**config.mk**
```make
export PLATFORM = asap7
export DESIGN_NAME = keypad_conditioner
export DESIGN_NICKNAME = d
export VERILOG_FILES = /design/src/rtl/keypad_conditioner.sv
export SDC_FILE = /design/constraint.sdc
export NUM_CORES = 1
export LEC_CHECK = 0
export ABC_AREA = 1
export BUFFER_PORTS_ARGS = -buffer_cell BUFx2_ASAP7_75t_R
export CORE_ASPECT_RATIO = 2
export CORE_MARGIN = 1.5
export CORE_UTILIZATION = 65
export CORNER = BC
export CTS_BUF_LIST = BUFx4_ASAP7_75t_R BUFx8_ASAP7_75t_R BUFx16f_ASAP7_75t_R
export CTS_CLUSTER_DIAMETER = 8
export CTS_CLUSTER_SIZE = 14
export DETAILED_ROUTE_END_ITERATION = 16
export HOLD_SLACK_MARGIN = 5.0
export PLACE_DENSITY = 0.87
export SLEW_MARGIN = 25
export SYNTH_ARGS = -nofsm -noshare
export SYNTH_HDL_FRONTEND = slang
export SYNTH_SLANG_ARGS = --single-unit
```
**constraint.sdc**
```tcl
# times in ps, capacitances in fF
create_clock -name clk -period 660 [get_ports clk]
set_clock_uncertainty 15 [all_clocks]
set_input_delay 0 -clock clk [delete_from_list [all_inputs] [get_ports clk]]
set_output_delay 0 -clock clk [all_outputs]
set_load 1 [all_outputs]
```
**src/rtl/keypad_conditioner.sv**
```systemverilog
// Keypad/button front-end for combo_lock: 2-flop sync, debounce, one-hot press pulses,
// multi-key rejection and stuck-key detection.
module keypad_conditioner #(
  parameter int unsigned DEBOUNCE_CYCLES = 4,
  parameter int unsigned RELEASE_CYCLES  = 4,
  parameter int unsigned STUCK_CYCLES    = 1000,
  parameter int unsigned CNT_W           = 16
) (
  input  logic             clk,
  input  logic             hard_rst,
  input  logic [9:0]       raw_keys,
  input  logic             raw_enter,
  input  logic             raw_clr,
  input  logic             raw_rst,
  output logic [9:0]       keypad,
  output logic             enter,
  output logic             clr,
  output logic             rst,
  output logic             multi_err,
  output logic             stuck,
  output logic [CNT_W-1:0] press_count
);

  localparam int unsigned DW = $clog2(DEBOUNCE_CYCLES + 1);
  localparam int unsigned RW = $clog2(RELEASE_CYCLES + 1);
  localparam int unsigned HW = $clog2(STUCK_CYCLES + 1);

  typedef enum logic [1:0] {IDLE, DEBOUNCE, HELD} state_t;

  state_t        state;
  logic [12:0]   sync1, s;
  logic [12:0]   cand;
  logic [DW-1:0] cnt;
  logic [RW-1:0] rel_cnt;
  logic [HW-1:0] hold_cnt;
  logic          accept;
  logic          one_hot;

  always_ff @(posedge clk or posedge hard_rst) begin
    if (hard_rst) begin
      sync1 <= '0;
      s     <= '0;
    end else begin
      sync1 <= {raw_rst, raw_clr, raw_enter, raw_keys};
      s     <= sync1;
    end
  end

  // Acceptance always happens on a cycle where s equals the candidate, so s is the vector to issue.
  always_comb begin
    accept = 1'b0;
    if (state == IDLE && s != '0 && DEBOUNCE_CYCLES == 1)
      accept = 1'b1;
    else if (state == DEBOUNCE && s != '0 && s == cand &&
             (cnt + DW'(1)) == DW'(DEBOUNCE_CYCLES))
      accept = 1'b1;
    one_hot = (s != '0) && ((s & (s - 13'd1)) == '0);
  end

  always_ff @(posedge clk or posedge hard_rst) begin
    if (hard_rst) begin
      state       <= IDLE;
      cand        <= '0;
      cnt         <= '0;
      rel_cnt     <= '0;
      hold_cnt    <= '0;
      keypad      <= '0;
      enter       <= 1'b0;
      clr         <= 1'b0;
      rst         <= 1'b0;
      multi_err   <= 1'b0;
      stuck       <= 1'b0;
      press_count <= '0;
    end else begin
      {rst, clr, enter, keypad} <= '0;
      multi_err                 <= 1'b0;
      if (accept) begin
        if (one_hot) begin
          {rst, clr, enter, keypad} <= s;
          press_count               <= press_count + CNT_W'(1);
        end else begin
          multi_err <= 1'b1;
        end
        state    <= HELD;
        hold_cnt <= '0;
        rel_cnt  <= '0;
      end else begin
        case (state)
          IDLE: begin
            if (s != '0) begin
              cand  <= s;
              cnt   <= DW'(1);
              state <= DEBOUNCE;
            end
          end
          DEBOUNCE: begin
            if (s == '0) begin
              state <= IDLE;
            end else if (s != cand) begin
              cand <= s;
              cnt  <= DW'(1);
            end else begin
              cnt <= cnt + DW'(1);
            end
          end
          HELD: begin
            if (s == '0) begin
              if ((rel_cnt + RW'(1)) == RW'(RELEASE_CYCLES)) begin
                state   <= IDLE;
                stuck   <= 1'b0;
                rel_cnt <= '0;
              end else begin
                rel_cnt <= rel_cnt + RW'(1);
              end
            end else begin
              rel_cnt <= '0;
              if (hold_cnt != HW'(STUCK_CYCLES)) begin
                hold_cnt <= hold_cnt + HW'(1);
                if ((hold_cnt + HW'(1)) == HW'(STUCK_CYCLES))
                  stuck <= 1'b1;
              end
            end
          end
          default: state <= IDLE;
        endcase
      end
    end
  end

endmodule

```
==> results of run 1 <==
cell families (layout without fill, tap and decap cells):
family	count (synthesis)	in the layout
simple gates	184	184
buf+inv	97	249
xor+xnor	36	36
flops	88	88
other cells	1	88
compound gates	81	81
flip-flops by register name, summed over array words and instances (netlist names):
register,cells
press_count,16
cand,13
s,13
sync1,13
hold_cnt,10
keypad,10
cnt,3
rel_cnt,3
state,2
clr,1
enter,1
multi_err,1
rst,1
stuck,1
per-layer routing:
layer	routed length (um)	vias up	share of wire
M4	117	65	0.076
M1	-	1885	-
M2	407	2792	0.27
M3	944	352	0.62
M7	0	-	0
M6	0	0	0
M5	64	0	0.042
path summary, 6_finish.rpt:
| check | endpoint | from | slack (ps) |
|---|---|---|---|
| max in group asynchronous | hold_cnt[9] | hard_rst | 547 |
| worst min-delay path | sync1[3] | raw_keys[3] | 15 |
| worst min register to register | s[2] | sync1[2] | 18 |
| worst max-delay path | press_count[15] | s[5] | 364 |
| worst max register to register | press_count[15] | s[5] | 364 |
| min in group asynchronous | sync1[1] | hard_rst | 18 |
layout make-up:
cell class,count,share of cell area
clock buffers,9,0.0101
clock inverters,7,0.0151
inverters,90,0.0468
multi-input cells,301,0.369
flip-flops and latches,88,0.367
well taps,108,0.0347
tie cells,88,0.0424
repair buffers,143,0.115
cells in the mapped netlist (all sizes together) (2+ instances only):
master / n
AND2: 23
AND3: 12
AND4: 7
AO21: 20
AO22: 2
AOI21: 5
BUF: 7
DFFASRHQN: 88
INV: 90
NAND2: 62
NAND3: 10
NOR2: 54
NOR3: 7
OA21: 5
OAI21: 44
OAI22: 3
OR2: 3
OR4: 4
OR5: 2
XNOR2: 9
XOR2: 27
critical path: stages (launching register included):
cell	delay, ps
DFFASRHQNx1	64
NAND2x2	23
NOR2x1	18
AND2x4	19
NAND2x2	16
AND4x2	33
NAND2x2	29
NOR2x2	21
INVx5	17
OAI21x1	12
report_power, final:
group / switching [mW] / leakage (nW) / total (mW) / internal (mW)
Combinational: 0.0266 / 32.9 / 0.0488 / 0.0222
Sequential: 0.00629 / 9.57 / 0.141 / 0.135
Clock: 0.0810 / 1.27 / 0.123 / 0.0421
what timing repair did:
action / CTS / global route
gates resized for setup: 0 / 0
hold buffers: 97 / 0
hold endpoints to repair: 33 / 0
==> impl_metrics.tcl, run 1 <==
set metrics [dict create \
    final_nets 736 \
    die_w_um 10.4 \
    finalCritPeriodShare 0.449 \
    gp_congestion 0.568 \
    area_growth_pct 26.1 \
    fp.dieH_um 17.9 \
    grt.busiest_layer "M3" \
    start_util 0.668 \
    rows 54 \
    crit_fanout 17 \
    first_global_vias 5013 \
    grt_max_degree 69 \
    drc 0 \
    final_antenna_net_count 0 \
    clk_latency_ps 51 \
    min_path_cells 8 \
    whs_ps 14.9 \
    cp_data_required_time_ps 681 \
    routed_wl_um 1530 \
    tightest_slew_ps 177 \
    first_pass_iters 3 \
    synth_cells 487 \
    wire_per_inst_um 1.84 \
    multi_input_area_um2 33.5 \
    cts.sinks 88 \
    ys_async_sr_fraction 1.00 \
    num_vias 5094 \
    clockRootBuffer "BUFx4" \
    synthSimpleGateAreaFrac 0.261 \
    worstSetupStartpointType "flop" \
    core_um2 108 \
    setup.worst_path.end_class "flop" \
    hp-class "in -> reg" \
    dp_cells 721 \
    drv_slew 0 \
    cts_tree "built" \
    synth_cell_types 39 \
    synth_top_cell_area_share 0.463 \
    grtUsagem3 0.265 \
    dieArea_um2 187 \
    synth_largest_area_cell "DFFASRHQNx1" \
    status "complete, no violations" \
    period_needed_ps 296 \
    p_leak_nw 43.7 \
    synth_adder_area_share 0 \
    slew_headroom 0.447 \
    fillers 442 \
    syn_area_um2 72.1 \
    criticalPathCategory "reg -> reg" \
    initialDrtViolationCount 69 \
    drv_cap 0 \
    placed_cell_area_um2 81.5 \
    ctsLongestPathBuffers 2 \
    postLayoutCoreUtil 0.843 \
    synth-xor-area-share 0.0805 \
    synth_comb_area_leader "simple AND/OR/NAND/NOR gates" \
    cts_buffers 9 \
    cts_setup_buffers 0 \
    finish.instance_area_um2 90.9 \
    final_common_cell "BUFx2" \
    fin_cells 834 \
    setup_tns_ps 0 \
    ir_drop_mv 1.57 \
    hold_violations 0 \
    antenna_cells 0 \
    setup_violations 0 \
    synth_compound_area_frac 0.124 \
    regArea_um2 33.4 \
    power_uw 313 \
    fin_ws_ps 364 \
    clk_pin_slew_ps 24 \
    rsz0062_at_grt "no" \
    powerDensity_mw_per_mm2 3450 \
    ys_top_cells_by_area "DFFASRHQNx1, OAI21x1, NAND2x1" \
    use_m2 0.172 \
    io_pins 46 \
    ys_seq_elements 88 \
    ctsHtreeMaxLevel 3 \
    yosysSeqAreaShare 0.463 \
    grt_pass1_wl_um 2480 \
    pre_cts_ws_ps 379 \
    grt.total_usage 0.104 \
    reg2regPathDepth 9 \
    layout-drive-gt1-share 0.355 \
    overflow 0 \
    final_cell_mix "BUFx2, DFFASRHQNx1, TIEHIx1" \
    ys_dominant_reg_cell "DFFASRHQNx1" \
    fmax_mhz 3380 \
    yosysWarningCount 1 \
    arrival_ps 317 \
    hpwl_um 963 \
    vias_per_cell 6.11 \
    portBuffers 45 \
    syn-mean-instance-area_um2 0.148 \
    m4_usage 0.0225 \
]
Power figures use the tool's default switching activity.
==> inputs of run 2 (changes only) <==
--- a/config.mk
+++ b/config.mk
@@ -9,14 +9,14 @@
 export BUFFER_PORTS_ARGS = -buffer_cell BUFx2_ASAP7_75t_R
 export CORE_ASPECT_RATIO = 2
 export CORE_MARGIN = 1.5
-export CORE_UTILIZATION = 65
+export CORE_UTILIZATION = 54
 export CORNER = BC
 export CTS_BUF_LIST = BUFx4_ASAP7_75t_R BUFx8_ASAP7_75t_R BUFx16f_ASAP7_75t_R
 export CTS_CLUSTER_DIAMETER = 8
 export CTS_CLUSTER_SIZE = 14
 export DETAILED_ROUTE_END_ITERATION = 16
 export HOLD_SLACK_MARGIN = 5.0
-export PLACE_DENSITY = 0.87
+export PLACE_DENSITY = 0.78
 export SLEW_MARGIN = 25
 export SYNTH_ARGS = -nofsm -noshare
 export SYNTH_HDL_FRONTEND = slang
==> constraint.sdc (replaced) <==
# times in ps, capacitances in fF
create_clock -name clk -period 270 [get_ports clk]
set_clock_uncertainty 15 [all_clocks]
set_input_delay 0 -clock clk [delete_from_list [all_inputs] [get_ports clk]]
set_output_delay 0 -clock clk [all_outputs]
set_load 1 [all_outputs]
==> run 2 against run 1 <==
Against the previous run:
- sequential cell count stayed put
- setup slack worse by 350 ps
- global-route usage decreased by 1.7 points
- hold slack got worse by 2.2 ps
- final cell count increased by 2.3%
- via count down 2.6%
- maximum frequency is 14% higher
- core utilization shrank 15 points
- critical path depth is the same
- count of clock-buffer cells in the layout rose by 1
- sequential power rose by 140%
- wire length down 3.8%
- critical path type unchanged
==> impl_metrics.tcl, run 2 (synthesis results as in run 1) <==
set metrics [dict create \
    status "complete, no violations" \
    core_um2 132 \
    fp.dieH_um 19.3 \
    dr_wl_m4_um 84 \
    fin_ws_ps 9.86 \
    drc 0 \
    path_cells "INVx1 > NAND2x1 > OAI21x1 > NOR2x1 > NAND3x1 > NOR2x1 > NAND3x1 > NOR2x2 > AND2x2" \
    arrival_ps 292 \
    largest_reg_flops 16 \
    setup_violations 0 \
    dr_wl_m3_um 941 \
    crit_fanout 13 \
    final_common_cell "BUFx2" \
    gp_congestion 0.554 \
    overflow 0 \
    cts.sinks 88 \
    rsz0062_at_grt "no" \
    drv_cap 0 \
    final_cell_mix "BUFx2, DFFASRHQNx1, TIEHIx1" \
    fillers 672 \
    grt.total_usage 0.0866 \
    multi_input_area_um2 33.5 \
    io_pins 46 \
    slew_headroom 0.613 \
    cts_setup_buffers 0 \
    pre_cts_ws_ps 16.5 \
    hp-class "in -> async" \
    cts_buffers 9 \
    num_vias 4960 \
    reg2regPathDepth 9 \
    regArea_um2 33.4 \
    cpMaxStageDelayCell "DFFASRHQNx1" \
    cp_data_required_time_ps 302 \
    hpwl_um 1050 \
    first_pass_iters 4 \
    power_uw 756 \
    grt_max_degree 65 \
    period_needed_ps 260 \
    clk_pin_slew_ps 21 \
    vias_per_cell 5.81 \
    ctsLongestPathBuffers 2 \
    max_stage_delay_ps 59 \
    ir_drop_mv 3.50 \
    p_leak_nw 45.2 \
    final_nets 744 \
    layout-drive-gt1-share 0.362 \
    portBuffers 45 \
    start_util 0.546 \
    die_w_um 11.2 \
    powerDensity_mw_per_mm2 8250 \
    initialDrtViolationCount 112 \
    ctsHtreeMaxLevel 3 \
    largest-register "press_count" \
    finalCritPeriodShare 0.963 \
    final_antenna_net_count 0 \
    setup_tns_ps 0 \
    routed_wl_um 1470 \
    grt_pass1_wl_um 2370 \
    hold_violations 0 \
    drv_slew 0 \
    rows 60 \
    dieArea_um2 216 \
    wl_m2_um 381 \
    area_growth_pct 27.1 \
    clockRootBuffer "BUFx4" \
    wire_per_inst_um 1.73 \
    clk_latency_ps 50 \
    antenna_cells 0 \
    fmax_mhz 3840 \
    tightest_slew_ps 124 \
    setup.worst_path.end_class "flop" \
    first_global_vias 5008 \
    criticalPathCategory "reg -> reg" \
    cts_tree "built" \
    worstSetupStartpointType "flop" \
]
-- run 2: changes by cell type in the layout (fill, tap and decap cells not counted) --
cell | before | now
BUFx3 | 1 | 5
CKINVDCx6p67 | 2 | 0
INVx2 | 13 | 12
BUFx6f | 0 | 4
INVx3 | 0 | 1
BUFx8 | 0 | 1
-- run 2: per-stage QoR --
step / cells / util / cell area (um2) / hold WS (ps)
final: 853 / 0.694 / 91.6 / 12.7
after global routing: 853 / 0.694 / 91.6 / 14.9
after CTS: 852 / 0.693 / 91.6 / 9.55
after detailed placement: 741 / 0.627 / 82.8 / -13.9
after global placement: 741 / 0.627 / 82.8 / -13.9
after floorplan: 574 / - / 75.9 / -25.0
-- run 2: per-layer routing --
metal / global-route usage / up-vias / share of wire
M3: 0.227 / 246 / 0.64
M4: 0.0181 / 55 / 0.057
M6: 0 / 0 / 0
M7: 0 / - / 0
M1: - / 1899 / -
M2: 0.136 / 2760 / 0.26
M5: 0.0300 / 0 / 0.045
-- run 2: worst max-delay path, delay by kind of cell (launching register included) --
kind | cells | cell delay [ps]
AO/OA/AOI/OAI | 1 | 10
flip-flops | 1 | 59
buffers and inverters | 1 | 23
AND/OR/NAND/NOR | 7 | 143
-- run 2: final timing paths --
path,from,endpoint,slack (ps)
min in group clk,sync1[3],s[3],15
max in group asynchronous,hard_rst,press_count[2],179
min reg2reg,sync1[3],s[3],15
min,hard_rst,sync1[3],13
max,s[1],keypad[5],10
max reg2reg,s[1],keypad[5],10
-- run 2: power by group --
part	switching (mW)	internal, mW
logic	0.0638	0.0552
clock network	0.181	0.111
registers	0.0145	0.330
-- run 2: layout make-up --
type,instances,area share
Multi-Input combinational cell,301,0.366
Sequential cell,88,0.364
Timing Repair Buffer,151,0.124
Inverter,90,0.0465
Tie cell,88,0.0420
Tap cell,120,0.0382
Clock buffer,10,0.0119
Clock inverter,5,0.00748
-- run 2: repair_timing --
action	4_1_cts	5_1_grt
hold endpoints to repair	101	1
hold buffers	96	1
resized for setup	0	0
==> inputs of run 3 (changes only) <==
--- a/config.mk
+++ b/config.mk
@@ -6,7 +6,7 @@
 export NUM_CORES = 1
 export LEC_CHECK = 0
 export ABC_AREA = 1
-export BUFFER_PORTS_ARGS = -buffer_cell BUFx2_ASAP7_75t_R
+export BUFFER_PORTS_ARGS = -buffer_cell BUFx3_ASAP7_75t_R
 export CORE_ASPECT_RATIO = 2
 export CORE_MARGIN = 1.5
 export CORE_UTILIZATION = 54
==> run 3 against run 2 <==
Against the previous run:
- register-to-register slack barely moved
- combinational power rose by 4%
- non-clock buffer count rose by 7
- largest cell class unchanged
- highest routed layer unchanged
==> impl_metrics.tcl, run 3 (synthesis results as in run 1) <==
set metrics [dict create \
    status "complete, no violations" \
    rows 60 \
    timing.rr.end "press_count[14]" \
    worstSetupStartpointType "flop" \
    start_util 0.546 \
    clk_latency_ps 49 \
    grt_pass1_wl_um 2340 \
    layout-drive-gt1-share 0.368 \
    die_w_um 11.2 \
    clockRootBuffer "BUFx4" \
    setup_violations 0 \
    drc 0 \
    grt_max_degree 63 \
    io_pins 46 \
    final_common_cell "BUFx2" \
    startpoint "s[0]" \
    first_pass_iters 4 \
    criticalPathCategory "reg -> reg" \
    final_cell_mix "BUFx2, DFFASRHQNx1, TIEHIx1" \
    setup_tns_ps 0 \
    p_sw_frac 0.329 \
    p_leak_nw 47.1 \
    p_switching_uw 251 \
    gp_congestion 0.567 \
    powerDensity_mw_per_mm2 8220 \
    core_um2 132 \
    p_int_uw 512 \
    fmax_mhz 3860 \
    pwr-share-comb 0.163 \
    period_needed_ps 259 \
    cts_buffers 9 \
    crit_fanout 11 \
    setup.worst_path.end_class "flop" \
    hp-class "in -> async" \
    initialDrtViolationCount 81 \
    seqPwrFrac 0.451 \
    ctsResizeCount 0 \
    reg2regPathDepth 10 \
    cts.sinks 88 \
    ctsLongestPathBuffers 2 \
    reg2reg_from "s[0]" \
    cp_data_required_time_ps 290 \
    hpwl_um 1010 \
    pre_cts_ws_ps 10.7 \
    final_nets 751 \
    power_uw 763 \
    ctsHtreeMaxLevel 3 \
    cts_tree "built" \
    fin_ws_ps 11.0 \
    largest_reg_flops 16 \
    rsz0062_at_grt "no" \
    endpoint "press_count[14]" \
    final_antenna_net_count 0 \
    drv_slew 0 \
    routed_wl_um 1460 \
    finish.instance_area_um2 92.8 \
    first_global_vias 4883 \
    p_clk_frac 0.386 \
    reg2reg_slack_ps 11 \
    largest-register "press_count" \
    tightest_slew_ps 108 \
    overflow 0 \
    placed_cell_area_um2 83.5 \
    ir_drop_mv 3.39 \
    antenna_cells 0 \
    portBuffers 45 \
    vias_per_cell 5.70 \
    clk_pin_slew_ps 22 \
    fp.dieH_um 19.3 \
    wire_per_inst_um 1.70 \
    postLayoutCoreUtil 0.702 \
    grt.total_usage 0.0860 \
    area_growth_pct 28.7 \
    finalCritPeriodShare 0.959 \
    slew_headroom 0.661 \
    drv_cap 0 \
    num_vias 4901 \
    hold_violations 0 \
    arrival_ps 279 \
    dieArea_um2 216 \
]
## run 3: through the flow
stage                     hold WS (ps)  instances
after detailed placement         -14.8        742
after floorplan                  -25.0        574
after global placement           -14.8        742
after CTS                         6.51        853
after global routing              14.1        860
final                             13.3        860
## run 3: worst min-delay path by stage
stage,end,start,cells after the start
after global routing,s[1],hard_rst,8
after CTS,sync1[3],hard_rst,7
final,s[1],hard_rst,8
after global placement,sync1[0],raw_keys[0],1
after floorplan,sync1[0],raw_keys[0],0
after detailed placement,sync1[2],raw_keys[2],1
## run 3: routing by layer
layer  routed length, um  global-route usage
M7                     0                   0
M6                     0                   0
M5                    76              0.0354
M4                    77              0.0181
M3                   920               0.224
M2                   387               0.133
## run 3: final cells by class
cell class | count | area [um2]
inverter | 90 | 4.26
fill | 637 | 39.3
clock buffer | 11 | 1.27
tie | 88 | 3.85
multi-input combinational | 301 | 33.5
sequential | 88 | 33.4
clock inverter | 4 | 0.350
timing repair buffer | 158 | 12.6
tap | 120 | 3.50
## run 3: worst max-delay path, stage by stage (launching register included)
cell,delay (ps)
DFFASRHQNx1,55
BUFx3,20
INVx1,13
NAND2x1,12
AND4x1,18
NAND3x1,18
NOR2x2,20
NAND3x2,20
BUFx3,31
OAI21x1,12
OAI21x1,7
## run 3: timing repair
action,4_1_cts,5_1_grt
endpoints found under the hold margin,101,7
endpoints found under the setup margin,0,4
setup buffers,0,6
hold buffers,96,1
## run 3: power groups by stage
stage | Combinational (mW) | Sequential [mW] | Clock, mW
2_1_floorplan | 0.0734 | 0.354 | 0
3_3_place_gp | 0.0878 | 0.354 | 0
3_5_place_dp | 0.0886 | 0.354 | 0
4_1_cts | 0.118 | 0.344 | 0.293
5_1_grt | 0.130 | 0.344 | 0.310
6_report | 0.124 | 0.344 | 0.294
